File: config.mk
export PLATFORM = ihp-sg13g2
export DESIGN_NAME = phase_countdown_timer
export DESIGN_NICKNAME = d
export VERILOG_FILES = /design/src/rtl/traffic_timer_pkg.sv /design/src/rtl/tick_prescaler.sv /design/src/rtl/phase_countdown_timer.sv
export SDC_FILE = /design/constraint.sdc
export NUM_CORES = 1
export LEC_CHECK = 0
export ABC_CLOCK_PERIOD_IN_PS = 2600
export BUFFER_PORTS_ARGS = -buffer_cell sg13g2_buf_2
export CAP_MARGIN = 40
export CORE_MARGIN = 25
export CORE_UTILIZATION = 60
export DETAILED_ROUTE_END_ITERATION = 10
export MAX_ROUTING_LAYER = Metal4
export PLACE_DENSITY = 0.82
export SLEW_MARGIN = 10
export SYNTH_ARGS = -nofsm -noshare
export SYNTH_HDL_FRONTEND = slang
export SYNTH_HIERARCHICAL = 1
export SYNTH_SLANG_ARGS = --single-unit
File: constraint.sdc
create_clock -name clk -period 2.6 [get_ports clk]
set_input_delay 0.65 -clock clk [delete_from_list [all_inputs] [get_ports clk]]
set_output_delay 0.65 -clock clk [all_outputs]
set_load 0.02 [all_outputs]
File: src/rtl/traffic_timer_pkg.sv
// Shared definitions for the intersection phase timers: state encoding and
// second-count widths.
package traffic_timer_pkg;

  typedef enum logic [1:0] {
    ST_IDLE = 2'd0,
    ST_RUN  = 2'd1,
    ST_HOLD = 2'd2
  } timerState_t;

  localparam int SEC_W               = 7;
  localparam int DEFAULT_MAX_SECONDS = 99;

endpackage

File: src/rtl/tick_prescaler.sv
// Divides the system clock down to a one-cycle tick every TICKS_PER_SEC
// enabled cycles; holds its count while disabled.
module tick_prescaler #(
  parameter int TICKS_PER_SEC = 50000000
) (
  input  logic clk,
  input  logic reset,
  input  logic clear,
  input  logic enable,
  output logic tick
);

  localparam int CNT_W = $clog2(TICKS_PER_SEC);
  localparam logic [CNT_W-1:0] LAST = CNT_W'(TICKS_PER_SEC - 1);

  logic [CNT_W-1:0] count;

  assign tick = enable && (count == LAST);

  // NOTE: registers use non-blocking assignments so every flop samples the
  // pre-edge values and the order of statements cannot create races.
  always_ff @(posedge clk) begin
    if (reset || clear) begin
      count <= '0;
    end else if (enable) begin
      count <= tick ? '0 : count + CNT_W'(1);
    end
  end

endmodule

File: src/rtl/phase_countdown_timer.sv
// Loads a phase duration in seconds, counts it down at 1 Hz with pause/hold,
// and reports the remaining time in binary and BCD plus an expiry pulse.
module phase_countdown_timer
  import traffic_timer_pkg::*;
#(
  parameter int TICKS_PER_SEC = 50000000,
  parameter int MAX_SECONDS   = DEFAULT_MAX_SECONDS
) (
  input  logic             clk,
  input  logic             reset,
  input  logic             load,
  input  logic [SEC_W-1:0] loadTime,
  input  logic             pause,
  output logic [SEC_W-1:0] remaining,
  output logic [3:0]       remTens,
  output logic [3:0]       remOnes,
  output logic             busy,
  output logic             expired
);

  localparam logic [SEC_W-1:0] MAX_SEC = SEC_W'(MAX_SECONDS);

  timerState_t      state;
  logic             tick;
  logic [SEC_W-1:0] satLoad;

  function automatic logic [7:0] toBcd(input logic [SEC_W-1:0] value);
    return {4'(value / SEC_W'(10)), 4'(value % SEC_W'(10))};
  endfunction

  assign satLoad = (loadTime > MAX_SEC) ? MAX_SEC : loadTime;
  assign busy    = (state != ST_IDLE);
  assign {remTens, remOnes} = toBcd(remaining);

  tick_prescaler #(
    .TICKS_PER_SEC(TICKS_PER_SEC)
  ) u_prescaler (
    .clk   (clk),
    .reset (reset),
    .clear (load),
    .enable((state == ST_RUN) && !pause && !load),
    .tick  (tick)
  );

  always_ff @(posedge clk) begin
    if (reset) begin
      state     <= ST_IDLE;
      remaining <= '0;
      expired   <= 1'b0;
    end else begin
      expired <= 1'b0;
      if (load) begin
        state     <= ST_RUN;
        remaining <= satLoad;
      end else begin
        case (state)
          ST_RUN: begin
            // A zero-length load expires immediately, without waiting a tick.
            if (remaining == '0) begin
              state   <= ST_IDLE;
              expired <= 1'b1;
            end else if (pause) begin
              state <= ST_HOLD;
            end else if (tick) begin
              remaining <= remaining - SEC_W'(1);
              if (remaining == SEC_W'(1)) begin
                state   <= ST_IDLE;
                expired <= 1'b1;
              end
            end
          end
          ST_HOLD: begin
            if (!pause) state <= ST_RUN;
          end
          default: ;
        endcase
      end
    end
  end

endmodule

**Word-level counts from Yosys, hierarchy flattened**

Cells that the tools add are included.

- Flip-flop bits (word level): 36
- Latch bits: 0
- RAM bits: 0
- Memory bits (read-only): 0
- Input bits: 11
- Output and inout port bits: 17
- Word-level logic and storage cells: 58
- Memories kept: 0

- Add/subtract/negate cells: 2
- Multiply operators: 0
- Div/mod/pow operators: 2
- Order comparisons: 1
- Eq/ne operators: 12
- Shift-type cells: 0
- Mux-type cells: 18
- Bitwise gates (word level): 1
- Reductions and logical operators: 17

Operators by type and width:

| kind | number |
|---|---|
| 7-bit two-way mux | 6 |
| 26-bit by 1-bit adder with 26-bit output, second input constant | 1 |
| 26-bit equality test, second input constant | 1 |
| 26-bit two-way mux | 1 |
| 4-bit AND reduction | 3 |
| 2-bit two-way mux | 5 |
| 5-bit by 3-bit != test with 1-bit output, second input constant | 2 |
| 4-bit by 2-bit != test with 1-bit output, second input constant | 2 |
| 2-bit nonzero test | 4 |
| 7-bit by 4-bit divider with 7-bit output, second input constant | 1 |
| 7-bit by 1-bit equality test with 1-bit output, second input constant | 1 |
| 7-bit > comparator, second input constant | 1 |
| 7-bit zero test | 1 |
| 7-bit by 4-bit remainder unit with 7-bit output, second input constant | 1 |
| 7-bit by 1-bit subtractor with 7-bit output, second input constant | 1 |
| 2-bit != test, second input constant | 3 |
| 1-bit two-way mux | 5 |
| 2-bit one-hot mux with 2 select lines | 1 |
| 1-bit logical AND | 3 |
| 3-bit != test, second input constant | 1 |
| 3-bit nonzero test | 1 |
| 3-bit OR reduction | 1 |
| 2-bit by 1-bit equality test with 1-bit output, second input constant | 1 |
| 2-bit equality test, second input constant | 1 |
| 4 further kinds | 5 |

**Longest topological paths before layout**

Gate-level depths: netlist of the first run.

- Word-level depth: 9
- Mapped depth: 11

**Cells and area by module**

Netlist of the first run, hierarchy kept.

Modules (own cells, without submodules):

| module | instances | cells an instance | area an instance (um2) | seq. area each (um2) |
|---|---|---|---|---|
| tick_prescaler | 1 | 158 | 2770.6 | 1273.7 |
| phase_countdown_timer | 1 | 185 | 2204.2 | 489.9 |

**Least setup slack after synthesis of the first run**

Ideal clock, no wire load.

- Kind: input -> register
- From: in load
- To: reg remaining[5]
- Setup time: 0.138 ns
- Arrival: 2.255 ns
- Path slack: 0.207 ns
- Stages on the path: 11
- Path buffers: 3
- Path through: buf_1 > buf_2 > nor3_1 > nand4_1 > nor2_1 > buf_8 > and3_1 > nor2b_1 > and4_1 > a21oi_1 > a221oi_1

- Cells in the longest elaborated chain, start to end: 5
- Elaborated cells between the ends (all ways): 9
- Those cells by class: eq/ne: 2; mux: 1; reduce/logical: 6

Ends and longest elaborated chain:

| what | line | source |
|---|---|---|
| start: declaration | phase_countdown_timer.sv:11 | `input logic load,` |
| 1-bit zero test | phase_countdown_timer.sv:41 | `.enable((state == ST_RUN) && !pause && !load),` |
| 1-bit logical AND | phase_countdown_timer.sv:41 |  |
| 1-bit logical AND | tick_prescaler.sv:18 | `assign tick = enable && (count == LAST);` |
| via tick | phase_countdown_timer.sv:24 | `logic tick;` |
| 2-bit nonzero test (no source line) | -- |  |
| 4-bit AND reduction (no source line) | -- |  |
| end signal: assignment | phase_countdown_timer.sv:54 | `remaining <= satLoad;` |
| end signal: assignment | phase_countdown_timer.sv:65 | `remaining <= remaining - SEC_W'(1);` |
| end: declaration | phase_countdown_timer.sv:14 | `output logic [SEC_W-1:0] remaining,` |

The timed path passes the listed nets, and every way through them passes these cells.
A chain may end at the register's enable or synchronous reset.

**Worst setup path after layout of the first run**

- From: reg remaining[5]
- To: out remOnes[2]

- Cells in the longest elaborated chain, start to end: 1

Ends and longest elaborated chain:

| what | line | source |
|---|---|---|
| 7-bit by 4-bit remainder unit with 7-bit output | phase_countdown_timer.sv:28 | `return {4'(value / SEC_W'(10)), 4'(value % SEC_W'(10))};` |
| end: declaration | phase_countdown_timer.sv:16 | `output logic [3:0] remOnes,` |

No other way between the ends.

==> flow_summary.ini, run 1 <==
[power]
switching_share_pct = 19.6
p_per_area_mw_per_mm2 = 216
vdd_drop_max_mv = 2.54
p_seq_share_pct = 64.7
clkPwrFrac_pct = 22.1
p_int_uw = 951
p_comb_share_pct = 13.2
p_leak_uw = 0.167
p_switching_uw = 231

[synthesis]
synth_top_area_cell = dfrbpq_1
synthFlopType = dfrbpq_1
yosysSeqAreaShare_pct = 35.5
ys_ff_latch = 36
netlist.area_leader.share_pct = 35.5
syn_area_per_cell_sq_um = 14.5
syn_area_sq_mm = 0.00498
ys_warn_count = 4
synthTopCellsByArea = dfrbpq_1 35%, o21ai_1 5.5%, a221oi_1 5.3%, buf_8 3.8%, nand4_1 3.7%
ys_types = 32
syn-instance-count = 343

[run_status]
status = finished clean

[sta]
fin_tns_setup_ns = 0
finClkSkew_ns = 0.00556
drv_fanout = 0
slew_headroom_pct = 82.9
period_needed_ns = 2.04
rsz0062_at_grt = no
slew_viol_final = 0
final_hold_viol_count = 0
finalSetupViolCount = 0
worst_pin_slew_ns = 0.428
fmax_mhz = 489
finalCritPeriodShare_pct = 78.6

[cts]
cts_root_buf = buf_4
cts_buffer_depth = 2
hold_buffers = 0
cts_tree = done
clk_latency_ns = 0.23
clk_pin_slew_ns = 0.04
cts_buffers = 9
clkSinkCount = 36
cts_setup_buffers = 0
post_cts_resize_count = 0
cts_max_level = 3

[worst_hold_path]
hp-class = flip-flop to flip-flop

[worst_setup_path]
path_max_fanout = 8
arrival_ns = 1.39
critical_path_class = flip-flop to output port
worstSetupEndpointType = output port
critPathLaunchType = flip-flop
r2r_slack_ns = 0.68
crit_required_ns = 1.95

[drt]
wl_um = 8680
antenna_left = 0
drcViolationCount = 0
drtIter0Drc = 290
via_per_inst = 6.19
via_count = 2611
routedWlPerCell_um = 20.6
firstDrtPassIters = 4

[placed_design]
port_buffers = 27
postPlaceCellArea_sq_mm = 0.00533
gp_congestion = 0.606
dp_hpwl_um = 6770

[die]
ios = 28
initial_core_util_pct = 63.4
die_h_um = 141
row_count = 23
taps = 0
die_w_um = 141
core_sq_mm = 0.00785
die_area_sq_mm = 0.0199

[grt]
first_global_vias = 2562
grt.overflow.total = 0
grtUsageTotal_pct = 8.64
grt_pass1_wl_um = 14500
grt_antenna_before_repair = 0
grt_start_max_net_pins = 9

[cells_and_area]
area_delta_synth_final_pct = 10.2
post-route-cell-area_sq_mm = 0.00548
nNetsFinal = 431
antennaDiodeCount = 0
mostFrequentLayoutCells = 36 x dfrbpq_1, 36 x tiehi, 33 x buf_1, 30 x o21ai_1, 27 x buf_2
drive_above_1_share_pct = 9.95

[job]
cap_violations = 0
==> sequential cells by signal (all words and copies together), names as in the netlist <==
register,cells
expired,1
remaining,7
u_prescaler/count,26
state,2
==> synthesized netlist by cell type (9+ instances only) <==
cell type	number
inv_1	14
xor2_1	9
dfrbpq_1	36
a21oi_1	16
o21ai_1	30
or3_1	9
buf_1	11
nor3_1	13
nor2_1	24
and2_1	10
nand3_1	16
nand2b_1	12
nor2b_1	15
nand4_1	17
a221oi_1	18
nand2_1	21
==> metal layers <==
| layer | vias to the layer above | GRT usage [%] | routed length, um |
|---|---|---|---|
| Metal5 | - | - | 0 |
| Metal4 | 0 | 0 | 218 |
| Metal3 | 53 | 9.33 | 3710 |
| Metal2 | 1171 | 16.4 | 4750 |
| Metal1 | 1387 | - | - |
==> worst paths after layout <==
path                              start               endpoint  cells past startpoint
hold reg to reg   u_prescaler/count[22]  u_prescaler/count[22]                      2
setup / recovery           remaining[5]             remOnes[2]                      7
hold / removal    u_prescaler/count[22]  u_prescaler/count[22]                      2
setup reg to reg               state[1]           remaining[5]                      9
==> kinds of logic after synthesis <==
family	after synthesis	share of synthesized area, %
AOI/OAI and AO/OA	79	17.2
muxes	2	0.729
DFF	36	35.5
buffers and inverters	42	9.12
other	2	0.292
and+or+nand+nor	168	33.1
xor gates and xnor gates	14	4.08
==> stage by stage <==
stage                     hold WS (ns)  setup WS (ns)  utilization [%]  cells  total power, uW
final                            0.335          0.557             69.9    422             1180
after global routing             0.362          0.421             69.9    422             1230
after CTS                        0.336          0.548             69.9    422             1190
after detailed placement         0.325          0.362             67.9    409              930
after global placement           0.315          0.446             67.9    409              927
after floorplan                  0.290          0.207                -    377              888
==> area by class of cell <==
| type | instances | area (sq um) |
|---|---|---|
| clock buffers | 9 | 131 |
| clock inverters | 4 | 21.8 |
| fillers | 410 | 2360 |
| inverters | 14 | 76.2 |
| multi-input cells | 263 | 2740 |
| flip-flops and latches | 36 | 1760 |
| tie cells | 36 | 261 |
| repair buffers | 60 | 484 |
==> power by group through the flow <==
stage | clock [uW] | combinational (uW) | sequential (uW)
2_1_floorplan | 0 | 113 | 776
3_3_place_gp | 0 | 153 | 773
3_5_place_dp | 0 | 156 | 774
4_1_cts | 271 | 156 | 764
5_1_grt | 294 | 175 | 765
6_report | 261 | 157 | 765
==> critical path: stages (launching register included) <==
cell and delay, ns:
dfrbpq_1 0.24, buf_1 0.18, buf_1 0.15, nor2b_1 0.17, and3_1 0.16, nor3_1 0.04, o21ai_1 0.10, buf_2 0.12
Power figures use the tool's default switching activity.
==> inputs of run 2 (changes only) <==
Settings changed: ABC_CLOCK_PERIOD_IN_PS 2600 to 2050.
Clock period 2.6 ns to 2.05 ns, I/O delays scaled along.
==> run 2 against run 1 <==
Net effect:
- die area stayed put
- hold slack lost 0.00059 ns
- combinational power is 28% higher
- sequential cell count unchanged
- worst setup slack got worse by 0.34 ns
- global-route usage is 0.33 points higher
- first-iteration DRC count decreased by 21%
- wire length up 4.6%
- final cell count rose by 1.4%
- critical path depth down 1
==> flow_summary.ini, run 2 (synthesis gave the netlist of run 1 again) <==
[sta]
final_hold_viol_count = 0
rsz0062_at_grt = no
worst_pin_slew_ns = 0.391
fin_ws_ns = 0.216
fin_tns_setup_ns = 0
whs_ns = 0.334
slew_headroom_pct = 84.4
finalSetupViolCount = 0
period_needed_ns = 1.83
slew_viol_final = 0
drv_fanout = 0
finalCritPeriodShare_pct = 89.5
fmax_mhz = 545
finClkSkew_ns = 0.00789

[die]
die_w_um = 141
initial_core_util_pct = 63.4
row_count = 23
taps = 0
core_sq_mm = 0.00785
die_h_um = 141
ios = 28
die_area_sq_mm = 0.0199

[drt]
topRoutingLayerUsed = Metal4
antenna_left = 0
drtIter0Drc = 230
routedWlPerCell_um = 21.2
dr_wl_metal4_um = 308
firstDrtPassIters = 6
via_per_inst = 6.27
metal3WireLength_um = 3830
wl_metal2_um = 4950
drcViolationCount = 0
via_count = 2682
wl_um = 9080

[grt]
grtUsageTotal_pct = 8.97
grt.overflow.total = 0
grt_start_max_net_pins = 9
first_global_vias = 2576
grt_antenna_before_repair = 0
grt_pass1_wl_um = 14900

[worst_hold_path]
hold_start = u_prescaler/count[22]
worst_hold_path.endpoint = u_prescaler/count[22]
hold_depth = 2
hp-class = flip-flop to flip-flop

[power]
p_seq_share_pct = 64.6
p_comb_share_pct = 13.4
clkPwrFrac_pct = 22.1
p_leak_uw = 0.163
vdd_drop_max_mv = 2.88
p_int_uw = 1210
p_per_area_mw_per_mm2 = 271
p_switching_uw = 296
switching_share_pct = 19.7

[worst_setup_path]
r2r_cells = 8
timing.rr.end = remaining[3]
worstSetupEndpointType = output port
crit_required_ns = 1.54
critical_path_class = flip-flop to output port
r2r_start = u_prescaler/count[12]
path_max_fanout = 7
critPathLaunchType = flip-flop
r2r_slack_ns = 0.37
arrival_ns = 1.32

[cts]
clkSinkCount = 36
cts_buffer_depth = 2
post_cts_resize_count = 0
cts_tree = done
cts_max_level = 3
cts_root_buf = buf_4
clk_latency_ns = 0.22
hold_buffers = 0
clk_pin_slew_ns = 0.04
cts_buffers = 9
cts_setup_buffers = 0

[placed_design]
port_buffers = 27
dp_slack_ns = 0.194
dp_hpwl_um = 7070
gp_congestion = 0.606

[cells_and_area]
largest_register = u_prescaler/count
drive_above_1_share_pct = 10.5
reg_top3 = u_prescaler/count (26), remaining (7), state (2)
final.fill_count = 412
area_delta_synth_final_pct = 11.3
postLayoutCoreUtil_pct = 70.6
mostFrequentLayoutCells = 39 x buf_1, 36 x dfrbpq_1, 36 x tiehi, 30 x o21ai_1, 27 x buf_2
antennaDiodeCount = 0
final_common_cell = buf_1
nNetsFinal = 437
largest_register_ffs = 26

[run_status]
status = finished clean

[job]
cap_violations = 0
[run 2: changes by cell type in the layout (fill, tap and decap cells not counted), sizes merged]
cell / previous run / this run
buf: 69 / 75
[run 2: cell type report]
| type | instances | area (sq um) | area share, % |
|---|---|---|---|
| Inverter | 14 | 76.2 | 1.38 |
| Clock inverter | 4 | 21.8 | 0.393 |
| Sequential cell | 36 | 1760 | 31.8 |
| Clock buffer | 9 | 131 | 2.36 |
| Tie cell | 36 | 261 | 4.72 |
| Timing Repair Buffer | 66 | 528 | 9.53 |
| Multi-Input combinational cell | 263 | 2760 | 49.8 |
[run 2: worst max path at each step]
stage                       startpoint  slack [ns]            to  cells after the start
after global routing      remaining[6]        0.09    remOnes[1]                      6
final                     remaining[6]        0.22    remOnes[1]                      6
after floorplan                   load        0.01  remaining[5]                     11
after CTS                 remaining[6]        0.21    remOnes[1]                      6
after global placement           pause        0.24  remaining[4]                      9
after detailed placement         pause        0.19  remaining[4]                      9
[run 2: worst max-delay path, stage by stage (launching register included)]
cell and delay [ns]:
dfrbpq_1 0.25, buf_1 0.17, nor2b_1 0.23, nand4_1 0.15, and4_1 0.12, a22oi_1 0.07
buf_2 0.12
[run 2: power groups by stage]
stage / sequential, uW / clock [uW] / combinational [uW]
after global placement: 981 / 0 / 196
after CTS: 970 / 343 / 201
after global routing: 970 / 370 / 224
after floorplan: 984 / 0 / 144
after detailed placement: 981 / 0 / 200
final: 970 / 332 / 201
[run 2: metal layers]
layer   GRT usage, %  up-vias
Metal1             -     1401
Metal2          17.4     1206
Metal3          9.42       75
Metal5             -        -
Metal4             0        0
[run 2: stage by stage]
stage          instance area, sq um  cells  power (uW)
3_3_place_gp                   5390    415        1180
5_1_grt                        5540    428        1560
3_5_place_dp                   5390    415        1180
2_1_floorplan                  5240    377        1130
4_1_cts                        5540    428        1510
6_report                       5540    428        1500
==> inputs of run 3 (changes only) <==
Settings changed: CORE_MARGIN 25 to default.
==> run 3 against run 2 <==
Net effect:
- total power shrank 0.29%
- hold slack gained 0.0026 ns
- sequential cell count is the same
- critical path depth grew 1
- non-clock buffer count shrank 2
==> flow_summary.ini, run 3 (synthesis gave the netlist of run 1 again) <==
[run_status]
status = finished clean

[worst_setup_path]
critical_path_class = flip-flop to output port
arrival_ns = 1.29
path_max_fanout = 8
crit_required_ns = 1.54
worstSetupEndpointType = output port
path_cells = buf_1 -> buf_1 -> nor2b_1 -> a22oi_1 -> and4_1 -> a22oi_1 -> buf_2
slowest_stage = dfrbpq_1
critPathMaxStageDelay_ns = 0.25
critPathLaunchType = flip-flop

[sta]
worst_pin_slew_ns = 0.331
fmax_mhz = 554
slew_viol_final = 0
rsz0062_at_grt = no
slew_headroom_pct = 86.8
finalSetupViolCount = 0
drv_fanout = 0
fin_tns_setup_ns = 0
fin_ws_ns = 0.246
finalCritPeriodShare_pct = 88.0
period_needed_ns = 1.80
final_hold_viol_count = 0
finClkSkew_ns = 0.00461

[grt]
grt.overflow.total = 0
grt_antenna_before_repair = 0
first_global_vias = 2594
grt_start_max_net_pins = 9
grtUsageTotal_pct = 11.0
grt_pass1_wl_um = 14500

[job]
cap_violations = 0

[cts]
cts_tree = done
post_cts_resize_count = 0
clkSinkCount = 36
hold_buffers = 0
cts_buffer_depth = 2
cts_max_level = 3
cts_root_buf = buf_4
clk_pin_slew_ns = 0.04
clk_latency_ns = 0.22
cts_buffers = 9
cts_setup_buffers = 0

[placed_design]
postPlaceCellArea_sq_mm = 0.00537
dp_slack_ns = 0.218
port_buffers = 27
gp_congestion = 0.603
dp_hpwl_um = 6800

[cells_and_area]
area_delta_synth_final_pct = 11.1
reg_top3 = u_prescaler/count (26), remaining (7), state (2)
largest_register_ffs = 26
mostFrequentLayoutCells = 37 x buf_1, 36 x dfrbpq_1, 36 x tiehi, 30 x o21ai_1, 27 x buf_2
final_common_cell = buf_1
antennaDiodeCount = 0
drive_above_1_share_pct = 10.6
largest_register = u_prescaler/count
nNetsFinal = 435
post-route-cell-area_sq_mm = 0.00552

[power]
p_total_uw = 1500
switching_share_pct = 19.5
p_seq_share_pct = 64.8
p_per_area_mw_per_mm2 = 271
p_leak_uw = 0.164
clkPwrFrac_pct = 21.9
p_comb_share_pct = 13.3
p_switching_uw = 292
p_int_uw = 1210
vdd_drop_max_mv = 3.04

[drt]
firstDrtPassIters = 4
drtIter0Drc = 172
wl_metal2_um = 4750
routedWlPerCell_um = 20.7
via_per_inst = 6.26
wl_um = 8830
metal3WireLength_um = 3620
antenna_left = 0
via_count = 2667
dr_wl_metal4_um = 457
drcViolationCount = 0

[die]
core_sq_mm = 0.00789
row_count = 23
die_h_um = 126
initial_core_util_pct = 63.1
die_area_sq_mm = 0.0159
taps = 0
ios = 28
die_w_um = 126

[worst_hold_path]
hp-class = flip-flop to flip-flop
-- run 3: changes by cell type in the layout (fill, tap and decap cells not counted) --
| cell | before | now |
|---|---|---|
| buf_1 | 39 | 37 |
-- run 3: per-stage QoR --
step / hold slack [ns] / cells / util, %
after floorplan: 0.290 / 377 / -
after global placement: 0.316 / 413 / 68.1
after detailed placement: 0.324 / 413 / 68.1
after CTS: 0.336 / 426 / 70.0
after global routing: 0.372 / 426 / 70.0
final: 0.337 / 426 / 70.0
-- run 3: worst paths after layout --
check | start | endpoint | slack, ns | cells after the start
max reg2reg | u_prescaler/count[12] | remaining[2] | 0.34 | 8
min reg2reg | u_prescaler/count[22] | u_prescaler/count[22] | 0.34 | 2
min | u_prescaler/count[22] | u_prescaler/count[22] | 0.34 | 2
max | remaining[1] | remOnes[1] | 0.25 | 7
-- run 3: worst max-delay path, delay by kind of cell (launching register included) --
kind / cells / cell delay [ns]
buf+inv: 3 / 0.43
compound gates: 2 / 0.14
simple gates: 2 / 0.23
flops: 1 / 0.25
-- run 3: routing by layer --
| layer | GRT usage, % | up-vias | part of all wire, % |
|---|---|---|---|
| Metal1 | - | 1395 | - |
| Metal2 | 21.4 | 1179 | 54 |
| Metal3 | 11.4 | 93 | 41 |
| Metal4 | 0 | 0 | 5.2 |
| Metal5 | - | - | 0 |
-- run 3: power by group through the flow --
stage                     registers [uW]  clock network [uW]  logic, uW
after global routing                 971                 369        219
after detailed placement             982                   0        197
after floorplan                      984                   0        144
after global placement               981                   0        193
final                                970                 328        200
after CTS                            970                 340        198
-- run 3: layout make-up --
class                   instances  area, sq um
repair buffers                 64          513
fillers                       412         2360
flip-flops and latches         36         1760
clock buffers                   9          131
tie cells                      36          261
inverters                      14         76.2
multi-input cells             263         2760
clock inverters                 4         21.8
